File: config.mk
export PLATFORM = asap7
export DESIGN_NAME = master_drain_fifo_control
export DESIGN_NICKNAME = d
export VERILOG_FILES = /design/src/rtl/master_ctrl_pkg.sv /design/src/rtl/master_drain_fifo_control.sv
export SDC_FILE = /design/constraint.sdc
export NUM_CORES = 1
export LEC_CHECK = 0
export BUFFER_PORTS_ARGS = -buffer_cell BUFx2_ASAP7_75t_R
export CORE_MARGIN = 2
export CORE_UTILIZATION = 52
export CORNER = BC
export CTS_BUF_LIST = BUFx4_ASAP7_75t_R BUFx8_ASAP7_75t_R
export CTS_CLUSTER_SIZE = 20
export DETAILED_ROUTE_END_ITERATION = 8
export GPL_TIMING_DRIVEN = 0
export PLACE_DENSITY = 0.81
export SLEW_MARGIN = 15
export SYNTH_ARGS = -nofsm -noshare
export SYNTH_HDL_FRONTEND = slang
export SYNTH_SLANG_ARGS = --single-unit
File: constraint.sdc
# times in ps, capacitances in fF
create_clock -name clk -period 185 [get_ports clk]
set_clock_uncertainty 5 [all_clocks]
set_input_delay 37 -clock clk [delete_from_list [all_inputs] [get_ports clk]]
set_output_delay 37 -clock clk [all_outputs]
set_load 1 [all_outputs]
File: src/rtl/master_ctrl_pkg.sv
// master_ctrl_pkg
//   Shared definitions for the master FIFO control blocks (drain and fill).
//   Holds the FSM state encoding and the default systolic array dimensions.
//   No ports; imported with "import master_ctrl_pkg::*".
package master_ctrl_pkg;

  // Default systolic array geometry: rows equal weight FIFO depth,
  // columns equal the number of weight FIFOs.
  localparam int DEFAULT_SYS_ARR_ROWS = 16;
  localparam int DEFAULT_SYS_ARR_COLS = 16;

  // Control FSM states, encoding shared with the fill controller.
  typedef enum logic [1:0] {
    IDLE  = 2'd0,
    SHIFT = 2'd1,
    WRITE = 2'd2
  } ctrl_state_t;

endpackage

File: src/rtl/master_drain_fifo_control.sv
// master_drain_fifo_control
//   Drains the filled weight FIFOs into the systolic array. A start request
//   pops every active column FIFO for SYS_ARR_ROWS cycles (shifting the
//   weights down the array), then pulses weight_write for one cycle so the
//   array latches them, then returns to idle.
//
// Optional feature macro: DRAIN_STALL_EN
//   When defined, a stall input is compiled in; stall=1 during SHIFT pauses
//   the drain (no pops, shift counter held).
//
// Ports
//   clk          input   rising-edge clock
//   reset        input   synchronous, active-high reset
//   start        input   request one drain (accepted only in IDLE)
//   num_col      input   active columns minus one, captured on accepted start
//   stall        input   pause drain (only with DRAIN_STALL_EN)
//   done         output  high while idle
//   fifo_en      output  per-column FIFO pop / shift enable
//   weight_write output  one-cycle pulse, array latches shifted weights
module master_drain_fifo_control
  import master_ctrl_pkg::*;
#(
  parameter int SYS_ARR_ROWS = DEFAULT_SYS_ARR_ROWS,
  parameter int SYS_ARR_COLS = DEFAULT_SYS_ARR_COLS
) (
  input  logic                            clk,
  input  logic                            reset,
  input  logic                            start,
  input  logic [$clog2(SYS_ARR_COLS)-1:0] num_col,
`ifdef DRAIN_STALL_EN
  input  logic                            stall,
`endif
  output logic                            done,
  output logic [SYS_ARR_COLS-1:0]         fifo_en,
  output logic                            weight_write
);

  localparam int NCW   = $clog2(SYS_ARR_COLS);
  localparam int CNT_W = $clog2(SYS_ARR_ROWS) + 1;

  localparam logic [SYS_ARR_COLS-1:0] ALL_COLS = '1;
  localparam logic [NCW-1:0]          MAX_COL  = NCW'(SYS_ARR_COLS - 1);
  localparam logic [CNT_W-1:0]        LAST_ROW = CNT_W'(SYS_ARR_ROWS - 1);

  ctrl_state_t              state;
  ctrl_state_t              next_state;
  logic [CNT_W-1:0]         shift_cnt;
  logic [NCW-1:0]           num_col_reg;
  logic                     stall_active;
  logic [SYS_ARR_COLS-1:0]  col_mask;

`ifdef DRAIN_STALL_EN
  assign stall_active = stall;
`else
  assign stall_active = 1'b0;
`endif

  // Low num_col_reg+1 bits set: one enable per active column.
  assign col_mask = ALL_COLS >> (MAX_COL - num_col_reg);

  // State register.
  always_ff @(posedge clk) begin
    if (reset) begin
      state <= IDLE;
    end else begin
      state <= next_state;
    end
  end

  // Shift counter and captured column count. The counter is cleared as the
  // FSM enters SHIFT so every drain starts from zero; num_col is only
  // sampled on the accepting edge so later changes cannot alter the mask.
  always_ff @(posedge clk) begin
    if (reset) begin
      shift_cnt   <= '0;
      num_col_reg <= '0;
    end else if (state == IDLE && start) begin
      shift_cnt   <= '0;
      num_col_reg <= num_col;
    end else if (state == SHIFT && !stall_active) begin
      shift_cnt <= shift_cnt + 1'b1;
    end
  end

  // Next-state logic. SHIFT ends on the edge closing its last non-stalled
  // cycle; start outside IDLE is simply not looked at, so nothing queues.
  always_comb begin
    next_state = state;
    unique case (state)
      IDLE:    if (start) next_state = SHIFT;
      SHIFT:   if (!stall_active && shift_cnt == LAST_ROW) next_state = WRITE;
      WRITE:   next_state = IDLE;
      default: next_state = IDLE;
    endcase
  end

  // Output decode. fifo_en is gated by stall so a paused cycle pops nothing;
  // fifo_en and weight_write come from disjoint states and never overlap.
  always_comb begin
    done         = (state == IDLE);
    weight_write = (state == WRITE);
    fifo_en      = '0;
    if (state == SHIFT && !stall_active) begin
      fifo_en = col_mask;
    end
  end

endmodule

Yosys cells after proc, flatten, opt, wreduce, memory -nomap -nowiden
Cells that the tools add are included.
Storage, ports and cells
  register bits: 11
  input bits: 7
  output and inout port bits: 18
  logic and storage cells: 19
Cells by class
  add/subtract/negate cells: 2
  equal/unequal tests: 5
  shifts and indexed selects: 1
  multiplexer cells: 4
  reductions and logical operators: 4
Operator list (number)
  16-bit two-way mux: 1
  16-bit by 4-bit right shift with 16-bit output, first input constant: 1
  5-bit by 1-bit adder with 5-bit output, second input constant: 1
  5-bit by 4-bit == test with 1-bit output, second input constant: 1
  2-bit two-way mux: 2
  2-bit != test, second input constant: 2
  2-bit one-hot mux with 2 select lines: 1
  4-bit subtractor, first input constant: 1
  2-bit by 1-bit == test with 1-bit output, second input constant: 1
  2-bit == test, second input constant: 1
  2-bit logical NOT: 1
  2-bit AND reduction: 1
  2-bit OR reduction: 1
  1-bit logical AND: 1

Longest topological paths before layout
Gate-level depths: netlist of run 1.
  depth after elaboration: 3
  depth in mapped cells: 5
  depth with buffers taken out: 4

Worst setup path after synthesis of run 1
No wires, ideal clock.
  path type: register to output
  start point: register state[1]
  end point: output fifo_en[10]
  data arrival time: 118.8 ps
  data required time: 143.0 ps
  path slack: 24.2 ps
  stages on the path, launching flop included: 6
  buffers on the path: 1
  path through: DFFHQNx1 BUFx6f INVx4 OR3x2 INVx3 OA21x2
Between the ends
  word-level cells in the longest chain between the ends: 2
RTL lines
  from (decl): RTL line master_drain_fifo_control.sv:45  | ctrl_state_t state;
  from (signal assigned): RTL line master_drain_fifo_control.sv:66  | state <= next_state;
  2-bit by 1-bit == test with 1-bit output: RTL line master_drain_fifo_control.sv:103  | if (state == SHIFT && !stall_active) begin
  16-bit two-way mux: RTL line master_drain_fifo_control.sv:103
  to (decl): RTL line master_drain_fifo_control.sv:34  | output logic [SYS_ARR_COLS-1:0] fifo_en,
Every way passes these cells.

Worst setup path after layout of run 1
  start point: register state[1]
  end point: output fifo_en[11]
The elaborated chain is that of the path after synthesis.

==> results.sh, run 1 <==
export IMPL_clk_path_buf_depth=2
export IMPL_largest_reg_flops=5
export IMPL_final_common_cell="BUFx3"
export IMPL_globalRouteOverflowTotal=0
export IMPL_end_kind="output pin"
export IMPL_netlist_instances=80
export IMPL_synth_top_area_frac=0.3193
export IMPL_wl_m2_um=95
export IMPL_first_global_vias=782
export IMPL_cts_buffers=3
export IMPL_leakage_nw=10.65
export IMPL_grt_usage=0.04202
export IMPL_relSlewSlack=0.8670
export IMPL_ff2ff_setup_slack_ps=26
export IMPL_vias=884
export IMPL_async_flop_share=0
export IMPL_grt_max_degree=9
export IMPL_cp_max_fo=5
export IMPL_gp_congestion=0.5091
export IMPL_syn_nets=87
export IMPL_critPathKind="register to output pin"
export IMPL_hpwlAfterDp_um=181.3
export IMPL_synth_area_leaders="DFFHQNx1, AO31x2, OA21x2"
export IMPL_ys_types=25
export IMPL_m4_length_um=32
export IMPL_port_buffers=24
export IMPL_wl_per_cell_um=1.616
export IMPL_ant_nets=0
export IMPL_clk_latency_ps=36
export IMPL_setup_ws_ps=-18.35
export IMPL_cp_start_kind="register"
export IMPL_htreeDepth=1
export IMPL_cts_sinks=11
export IMPL_yosysTopAreaCell="DFFHQNx1"
export IMPL_use_m2=0.09367
export IMPL_rsz0062_at_grt="true"
export IMPL_cp_data_required_time_ps=143
export IMPL_n_antenna_cell=0
export IMPL_ys_ff_latch=11
export IMPL_yosysSeqAreaShare=0.3193
export IMPL_chipHeight_um=8.395
export IMPL_clock_fmax_ghz=4.918
export IMPL_finalHoldViolations=0
export IMPL_cellPowerDensity_nw_per_um2=16590
export IMPL_synth_area_per_cell_um2=0.1256
export IMPL_cts_clk_slew_worst_paths_ps=12
export IMPL_dp_cells=134
export IMPL_drtIter0Drc=46
export IMPL_first_pass_iters=2
export IMPL_route_m3_wl_um=107
export IMPL_clockRootBuffer="BUFx4"
export IMPL_final_cell_mix="BUFx3, BUFx2, INVx1, DFFHQNx1"
export IMPL_slew_violations=0
export IMPL_grt_pass1_wl_um=380
export IMPL_yosysWarnings=1
export IMPL_cap_viol_max_count=0
export IMPL_regArea_um2=3.222
export IMPL_syn_to_final_growth_pct=45.71
export IMPL_grt_busiest_layer="M2"
export IMPL_cts_hold_buf=0
export IMPL_fillerInstances=87
export IMPL_worstMarginPinSlew_ps=42.57
export IMPL_stdcell_count=151
export IMPL_min_period_ps=203.3
export IMPL_io_pins=25
export IMPL_drive_gt1_frac=0.5537
export IMPL_multi_input_area_um2=5.774
export IMPL_drc_errors=0
export IMPL_cts_tree="built"
export IMPL_finalSetupViolCount=17
export IMPL_syn_area_um2=10.05
export IMPL_gr_usage_m4=0.02008
export IMPL_status="finished, violations left"
export IMPL_violations="negative setup slack"
export IMPL_start_util=0.5742
export IMPL_p_total_mw=0.2428
export IMPL_synth_flop_cell="DFFHQNx1"
export IMPL_final_nets=129
export IMPL_cp_arrival_ps=161
export IMPL_ir_worst_vdd_mv=4.388
export IMPL_drt_total_wl_um=244
export IMPL_dieArea_um2=70.48
export IMPL_finalCritPeriodShare=1.099
export IMPL_min_path_type="input pin to register"
export IMPL_core_area_um2=17.50
export IMPL_use_m3=0.07706
export IMPL_die_w_um=8.395
export IMPL_rows=15
export IMPL_viasPerCell=5.854
worst max-delay path, stage by stage, from the launching register on:
cell and delay [ps]:
DFFHQNx1 39, BUFx6f 16, INVx6 5, OR3x2 26, INVx3 9, OA21x2 16
BUFx3 12
metal layers:
layer | up-vias | share of wire
M3 | 63 | 0.44
M6 | 0 | 0
M5 | 0 | 0.033
M4 | 10 | 0.13
M7 | - | 0
M2 | 451 | 0.39
M1 | 360 | -
Yosys cell counts, drive strengths merged (3+ instances only):
| master | n |
|---|---|
| AND2 | 4 |
| INV | 15 |
| AO31 | 3 |
| OR4 | 3 |
| AND4 | 3 |
| DFFHQN | 11 |
| AND3 | 7 |
| OA21 | 6 |
| NOR2 | 5 |
| BUF | 3 |
| OR3 | 5 |
| AO22 | 4 |
repair_timing:
item | 4_1_cts | 5_1_grt
cloned | 0 | 0
gates resized for setup | 15 | 3
setup buffers | 8 | 5
pin swaps | 4 | 1
endpoints found under the setup margin | 15 | 18
report_power, final:
group          total, mW  internal [mW]  switching (mW)
clock network     0.0821         0.0513          0.0307
logic             0.0596         0.0315          0.0280
registers          0.101         0.0959         0.00521
total              0.243          0.179          0.0640
path summary, 6_finish.rpt:
| path | from | to | cells past startpoint |
|---|---|---|---|
| max | state[1] | fifo_en[11] | 6 |
| min | reset | state[0] | 2 |
| max reg2reg | state[1] | shift_cnt[2] | 6 |
| min reg2reg | shift_cnt[4] | shift_cnt[4] | 2 |
cells by family after synthesis:
group | share of synthesized area
flip-flops | 0.3193
buffers and inverters | 0.1176
AND/OR/NAND/NOR | 0.3193
AO/OA/AOI/OAI | 0.2438
final cells by class:
class | count | area share
Buffer | 3 | 0.02988
Clock buffer | 4 | 0.02789
Inverter | 15 | 0.05279
Multi-Input combinational cell | 51 | 0.3944
Sequential cell | 11 | 0.2201
Tap cell | 30 | 0.05976
Timing Repair Buffer | 37 | 0.2151
stage by stage:
stage / util / setup WS (ps) / hold slack [ps] / TNS (ps) / area (um^2)
after global routing: 0.8367 / -22.43 / 7.085 / -278.0 / 14.64
after floorplan: - / 24.24 / 27.04 / 0 / 10.05
after detailed placement: 0.7242 / 6.555 / 44.16 / 0 / 12.67
final: 0.8367 / -18.35 / 8.168 / -206.2 / 14.64
after CTS: 0.8058 / -17.22 / 7.379 / -194.7 / 14.10
after global placement: 0.7242 / 7.226 / 44.59 / 0 / 12.67
Power figures use the tool's default switching activity.
==> run 2: changes to the inputs <==
--- a/config.mk
+++ b/config.mk
@@ -5,6 +5,7 @@
 export SDC_FILE = /design/constraint.sdc
 export NUM_CORES = 1
 export LEC_CHECK = 0
+export ABC_CLOCK_PERIOD_IN_PS = 197
 export BUFFER_PORTS_ARGS = -buffer_cell BUFx2_ASAP7_75t_R
 export CORE_MARGIN = 2
 export CORE_UTILIZATION = 52
@@ -13,7 +14,7 @@
 export CTS_CLUSTER_SIZE = 20
 export DETAILED_ROUTE_END_ITERATION = 8
 export GPL_TIMING_DRIVEN = 0
-export PLACE_DENSITY = 0.81
+export PLACE_DENSITY = 0.85
 export SLEW_MARGIN = 15
 export SYNTH_ARGS = -nofsm -noshare
 export SYNTH_HDL_FRONTEND = slang
==> constraint.sdc (replaced) <==
# times in ps, capacitances in fF
create_clock -name clk -period 197 [get_ports clk]
set_clock_uncertainty 5 [all_clocks]
set_input_delay 39.4 -clock clk [delete_from_list [all_inputs] [get_ports clk]]
set_output_delay 39.4 -clock clk [all_outputs]
set_load 1 [all_outputs]
==> run 2 against run 1 <==
Effect of this change:
- the run still ends with negative setup slack unresolved
- utilization is 1.8 points lower
- sequential power shrank 6%
- sequential cell count stayed put
- critical endpoint is now fifo_en[7]
- largest power group unchanged
- global-route usage grew 0.060 points
- non-clock buffer count down 1
- largest cell class unchanged
- wire length is 2.9% lower
- cell count decreased by 0.66%
- combinational power decreased by 4.9%
==> results.sh, run 2 (same netlist as run 1, synthesis figures left out) <==
export IMPL_status="finished, violations left"
export IMPL_violations="negative setup slack"
export IMPL_drt_total_wl_um=237
export IMPL_final_common_cell="BUFx3"
export IMPL_first_pass_iters=2
export IMPL_cp_start_kind="register"
export IMPL_cellPowerDensity_nw_per_um2=15970
export IMPL_wl_per_cell_um=1.580
export IMPL_clk_latency_ps=36
export IMPL_slew_violations=0
export IMPL_first_global_vias=766
export IMPL_relSlewSlack=0.8677
export IMPL_min_period_ps=207.2
export IMPL_dp_slack_ps=16.51
export IMPL_globalRouteOverflowTotal=0
export IMPL_hpwlAfterDp_um=177.3
export IMPL_port_buffers=24
export IMPL_cp_arrival_ps=163
export IMPL_multi_input_area_um2=5.715
export IMPL_clk_path_buf_depth=2
export IMPL_clock_fmax_ghz=4.826
export IMPL_die_w_um=8.395
export IMPL_vias=863
export IMPL_ant_nets=0
export IMPL_worstMarginPinSlew_ps=42.34
export IMPL_critPathKind="register to output pin"
export IMPL_finalCritPeriodShare=1.052
export IMPL_finalHoldViolations=0
export IMPL_cts_sinks=11
export IMPL_cap_viol_max_count=0
export IMPL_finalSetupViolCount=10
export IMPL_rows=15
export IMPL_final_nets=128
export IMPL_fin_util=0.8192
export IMPL_cp_max_fo=5
export IMPL_drive_gt1_frac=0.5417
export IMPL_core_area_um2=17.50
export IMPL_dieArea_um2=70.48
export IMPL_cts_hold_buf=0
export IMPL_rsz0062_at_grt="true"
export IMPL_final_cell_mix="BUFx3, BUFx2, INVx1, DFFHQNx1"
export IMPL_io_pins=25
export IMPL_cts_clk_slew_worst_paths_ps=12
export IMPL_htreeDepth=1
export IMPL_drc_errors=0
export IMPL_syn_to_final_growth_pct=42.66
export IMPL_clockRootBuffer="BUFx4"
export IMPL_drtIter0Drc=45
export IMPL_fillerInstances=92
export IMPL_cp_data_required_time_ps=153
export IMPL_grt_usage=0.04261
export IMPL_min_path_type="input pin to register"
export IMPL_cts_buffers=3
export IMPL_viasPerCell=5.753
export IMPL_chipHeight_um=8.395
export IMPL_end_kind="output pin"
export IMPL_grt_max_degree=9
export IMPL_cts_tree="built"
export IMPL_ir_worst_vdd_mv=3.867
export IMPL_largest_reg_flops=5
export IMPL_start_util=0.5742
export IMPL_leakage_nw=10.04
export IMPL_regArea_um2=3.222
export IMPL_grt_pass1_wl_um=377
export IMPL_n_antenna_cell=0
export IMPL_gp_congestion=0.5020
export IMPL_setup_ws_ps=-10.19
run 2: path summary, 6_finish.rpt:
path	to	slack [ps]	start	cells after the start
hold / removal	state[0]	10	reset	2
setup / recovery	fifo_en[7]	-10	state[1]	6
hold reg to reg	num_col_reg[0]	45	num_col_reg[0]	2
setup reg to reg	num_col_reg[1]	35	state[1]	6
run 2: layout make-up:
class,instances,area share
plain buffers,3,0.03052
clock buffers,4,0.02848
inverters,15,0.05392
multi-input cells,51,0.3988
flip-flops and latches,11,0.2248
well taps,30,0.06104
repair buffers,36,0.2024
run 2: per-layer routing:
metal,wire [um],global-route usage,share of wire
M2,101,0.09969,0.43
M3,100,0.07348,0.42
M4,24,0.01772,0.10
M5,11,0.01794,0.046
M6,0,0,0
M7,0,0,0
run 2: stage by stage:
step	TNS [ps]	cells	cell area (um^2)	hold slack, ps	power [mW]
final	-60.56	150	14.33	10.04	0.2288
after global routing	-105.2	150	14.33	10.31	0.2354
after CTS	-60.17	148	14.14	9.893	0.2264
after detailed placement	0	134	12.67	45.02	0.1450
after global placement	0	134	12.67	44.29	0.1443
after floorplan	0	80	10.05	29.44	0.1315
run 2: power breakdown:
group	switching [mW]	internal, mW
sequential	0.00470	0.0901
clock	0.0292	0.0482
combinational	0.0266	0.0301
run 2: what timing repair did:
action                                 4_1_cts  5_1_grt
setup buffers                               10        2
endpoints found under the hold margin        0        0
setup endpoints to repair                   14       13
pin swaps                                    4        1
gates resized for setup                     10        1
run 2: critical path: stages (launching register included):
cell	delay, ps
DFFHQNx1	39
BUFx6f	17
INVx6	6
OR3x2	26
BUFx3	17
OAI21x1	6
BUFx2	16
==> run 3: changes to the inputs <==
--- a/config.mk
+++ b/config.mk
@@ -5,16 +5,17 @@
 export SDC_FILE = /design/constraint.sdc
 export NUM_CORES = 1
 export LEC_CHECK = 0
-export ABC_CLOCK_PERIOD_IN_PS = 197
+export ABC_CLOCK_PERIOD_IN_PS = 260
 export BUFFER_PORTS_ARGS = -buffer_cell BUFx2_ASAP7_75t_R
 export CORE_MARGIN = 2
-export CORE_UTILIZATION = 52
+export CORE_UTILIZATION = 57
 export CORNER = BC
 export CTS_BUF_LIST = BUFx4_ASAP7_75t_R BUFx8_ASAP7_75t_R
 export CTS_CLUSTER_SIZE = 20
 export DETAILED_ROUTE_END_ITERATION = 8
+export GPL_ROUTABILITY_DRIVEN = 1
 export GPL_TIMING_DRIVEN = 0
-export PLACE_DENSITY = 0.85
+export PLACE_DENSITY = 0.92
 export SLEW_MARGIN = 15
 export SYNTH_ARGS = -nofsm -noshare
 export SYNTH_HDL_FRONTEND = slang
==> constraint.sdc (replaced) <==
# times in ps, capacitances in fF
create_clock -name clk -period 260 [get_ports clk]
set_clock_uncertainty 5 [all_clocks]
set_input_delay 52 -clock clk [delete_from_list [all_inputs] [get_ports clk]]
set_output_delay 52 -clock clk [all_outputs]
set_load 1 [all_outputs]
==> run 3 against run 2 <==
Effect of this change:
- the flow now finishes without violations
- sequential cell count is the same
- first-iteration DRC count shrank 27%
- power shrank 27%
- highest routed layer unchanged
==> results.sh, run 3 (same netlist as run 1, synthesis figures left out) <==
export IMPL_p_total_mw=0.1666
export IMPL_leakage_nw=8.270
export IMPL_ir_worst_vdd_mv=3.480
export IMPL_final_nets=116
export IMPL_worstSetupStartpoint="state[1]"
export IMPL_vias=793
export IMPL_rsz0062_at_grt="false"
export IMPL_drt_total_wl_um=217
export IMPL_cp_arrival_ps=175
export IMPL_min_path_type="input pin to register"
export IMPL_finalSetupViolCount=0
export IMPL_grt_busiest_layer="M2"
export IMPL_cts_tree="built"
export IMPL_drive_gt1_frac=0.4815
export IMPL_hpwlAfterDp_um=181.3
export IMPL_relSlewSlack=0.8673
export IMPL_cts_clk_slew_worst_paths_ps=12
export IMPL_cts_resized=0
export IMPL_gr_usage_m4=0.02600
export IMPL_dp_cells=132
export IMPL_regArea_um2=3.208
export IMPL_clk_path_buf_depth=2
export IMPL_use_m2=0.08938
export IMPL_r2r_worst_path_cells=4
export IMPL_first_pass_iters=4
export IMPL_fin_tns_setup_ps=0
export IMPL_multi_input_area_um2=5.657
export IMPL_p_seq_frac=0.431
export IMPL_clock_fmax_ghz=4.317
export IMPL_use_m3=0.07058
export IMPL_first_global_vias=771
export IMPL_finalHoldViolations=0
export IMPL_end_kind="output pin"
export IMPL_ff2ff_setup_slack_ps=116
export IMPL_power_share_clock=0.353
export IMPL_netSwitchingFraction=0.2657
export IMPL_m4_length_um=27
export IMPL_clockRootBuffer="BUFx4"
export IMPL_htreeDepth=1
export IMPL_ant_nets=0
export IMPL_crit_path_end="fifo_en[11]"
export IMPL_finalCritPeriodShare=0.8909
export IMPL_cts_hold_buf=0
export IMPL_stdcell_count=136
export IMPL_status="completed"
export IMPL_gp_congestion=0.5129
export IMPL_cts_sinks=11
export IMPL_route_m3_wl_um=91
export IMPL_largest_reg_flops=5
export IMPL_start_util=0.6476
export IMPL_globalRouteOverflowTotal=0
export IMPL_internal_power_mw=0.1223
export IMPL_syn_to_final_growth_pct=29.60
export IMPL_core_area_um2=15.51
export IMPL_drtIter0Drc=33
export IMPL_dieArea_um2=67.21
export IMPL_io_pins=25
export IMPL_setup_ws_ps=28.36
export IMPL_p_comb_frac=0.216
export IMPL_n_antenna_cell=0
export IMPL_rows=14
export IMPL_dp_slack_ps=67.94
export IMPL_port_buffers=24
export IMPL_wl_m2_um=86
export IMPL_r2r_end="shift_cnt[2]"
export IMPL_critPathKind="register to output pin"
export IMPL_grt_pass1_wl_um=364
export IMPL_worstMarginPinSlew_ps=42.46
export IMPL_hold_depth=2
export IMPL_die_w_um=8.198
export IMPL_cp_data_required_time_ps=203
export IMPL_fillerInstances=86
export IMPL_final_cell_mix="BUFx2, INVx1, DFFHQNx1, AND3x1, OA21x2"
export IMPL_wl_per_cell_um=1.596
export IMPL_r2r_start="state[0]"
export IMPL_cp_start_kind="register"
export IMPL_cp_max_fo=10
export IMPL_grt_max_degree=11
export IMPL_viasPerCell=5.831
export IMPL_cts_setup_buffers=0
export IMPL_grt_usage=0.04191
export IMPL_min_period_ps=231.6
export IMPL_drc_errors=0
export IMPL_cap_viol_max_count=0
export IMPL_slew_violations=0
export IMPL_timing_hold_ws_ps=22.12
export IMPL_stdcell_area_um2=13.02
export IMPL_clk_latency_ps=36
export IMPL_cellPowerDensity_nw_per_um2=12800
export IMPL_cts_buffers=3
export IMPL_chipHeight_um=8.198
export IMPL_fin_util=0.8393
export IMPL_p_sw_mw=0.04427
export IMPL_final_common_cell="BUFx2"
export IMPL_placed_cell_area_um2=12.61
run 3: cell types whose count changed in the layout (fill, tap and decap cells not counted):
cell      change
AND2x4        -1
AND2x2        +1
DFFHQNx2      -1
INVx4         +1
DFFHQNx1      +1
BUFx3        -19
BUFx2         +7
INVx6         -1
run 3: metal layers:
metal,part of all wire,up-vias
M7,0,-
M1,-,334
M3,0.42,49
M4,0.12,14
M6,0,0
M2,0.40,396
M5,0.055,0
run 3: power by group through the flow:
stage	Sequential (mW)	Clock, mW	Combinational (mW)
final	0.0718	0.0589	0.0359
after global routing	0.0720	0.0617	0.0379
after CTS	0.0718	0.0587	0.0363
after detailed placement	0.0737	0	0.0362
after global placement	0.0736	0	0.0357
after floorplan	0.0733	0	0.0263
run 3: worst max-delay path, stage by stage (launching register included):
cell,delay [ps]
DFFHQNx1,39
BUFx6f,18
INVx4,10
OR3x2,31
INVx3,10
OA21x2,16
BUFx2,13
run 3: worst min path at each step:
stage	startpoint	end	slack, ps
floorplan	reset	state[0]	42
global placement	num_col_reg[0]	num_col_reg[0]	45
detailed placement	num_col_reg[0]	num_col_reg[0]	45
CTS	reset	state[0]	22
global route	reset	state[0]	22
finish	reset	state[0]	22
run 3: layout make-up:
| type | count | share of cell area |
|---|---|---|
| Timing Repair Buffer | 24 | 0.1344 |
| Inverter | 15 | 0.05711 |
| Sequential cell | 11 | 0.2464 |
| Buffer | 3 | 0.03359 |
| Tap cell | 28 | 0.06271 |
| Multi-Input combinational cell | 51 | 0.4345 |
| Clock buffer | 4 | 0.03136 |
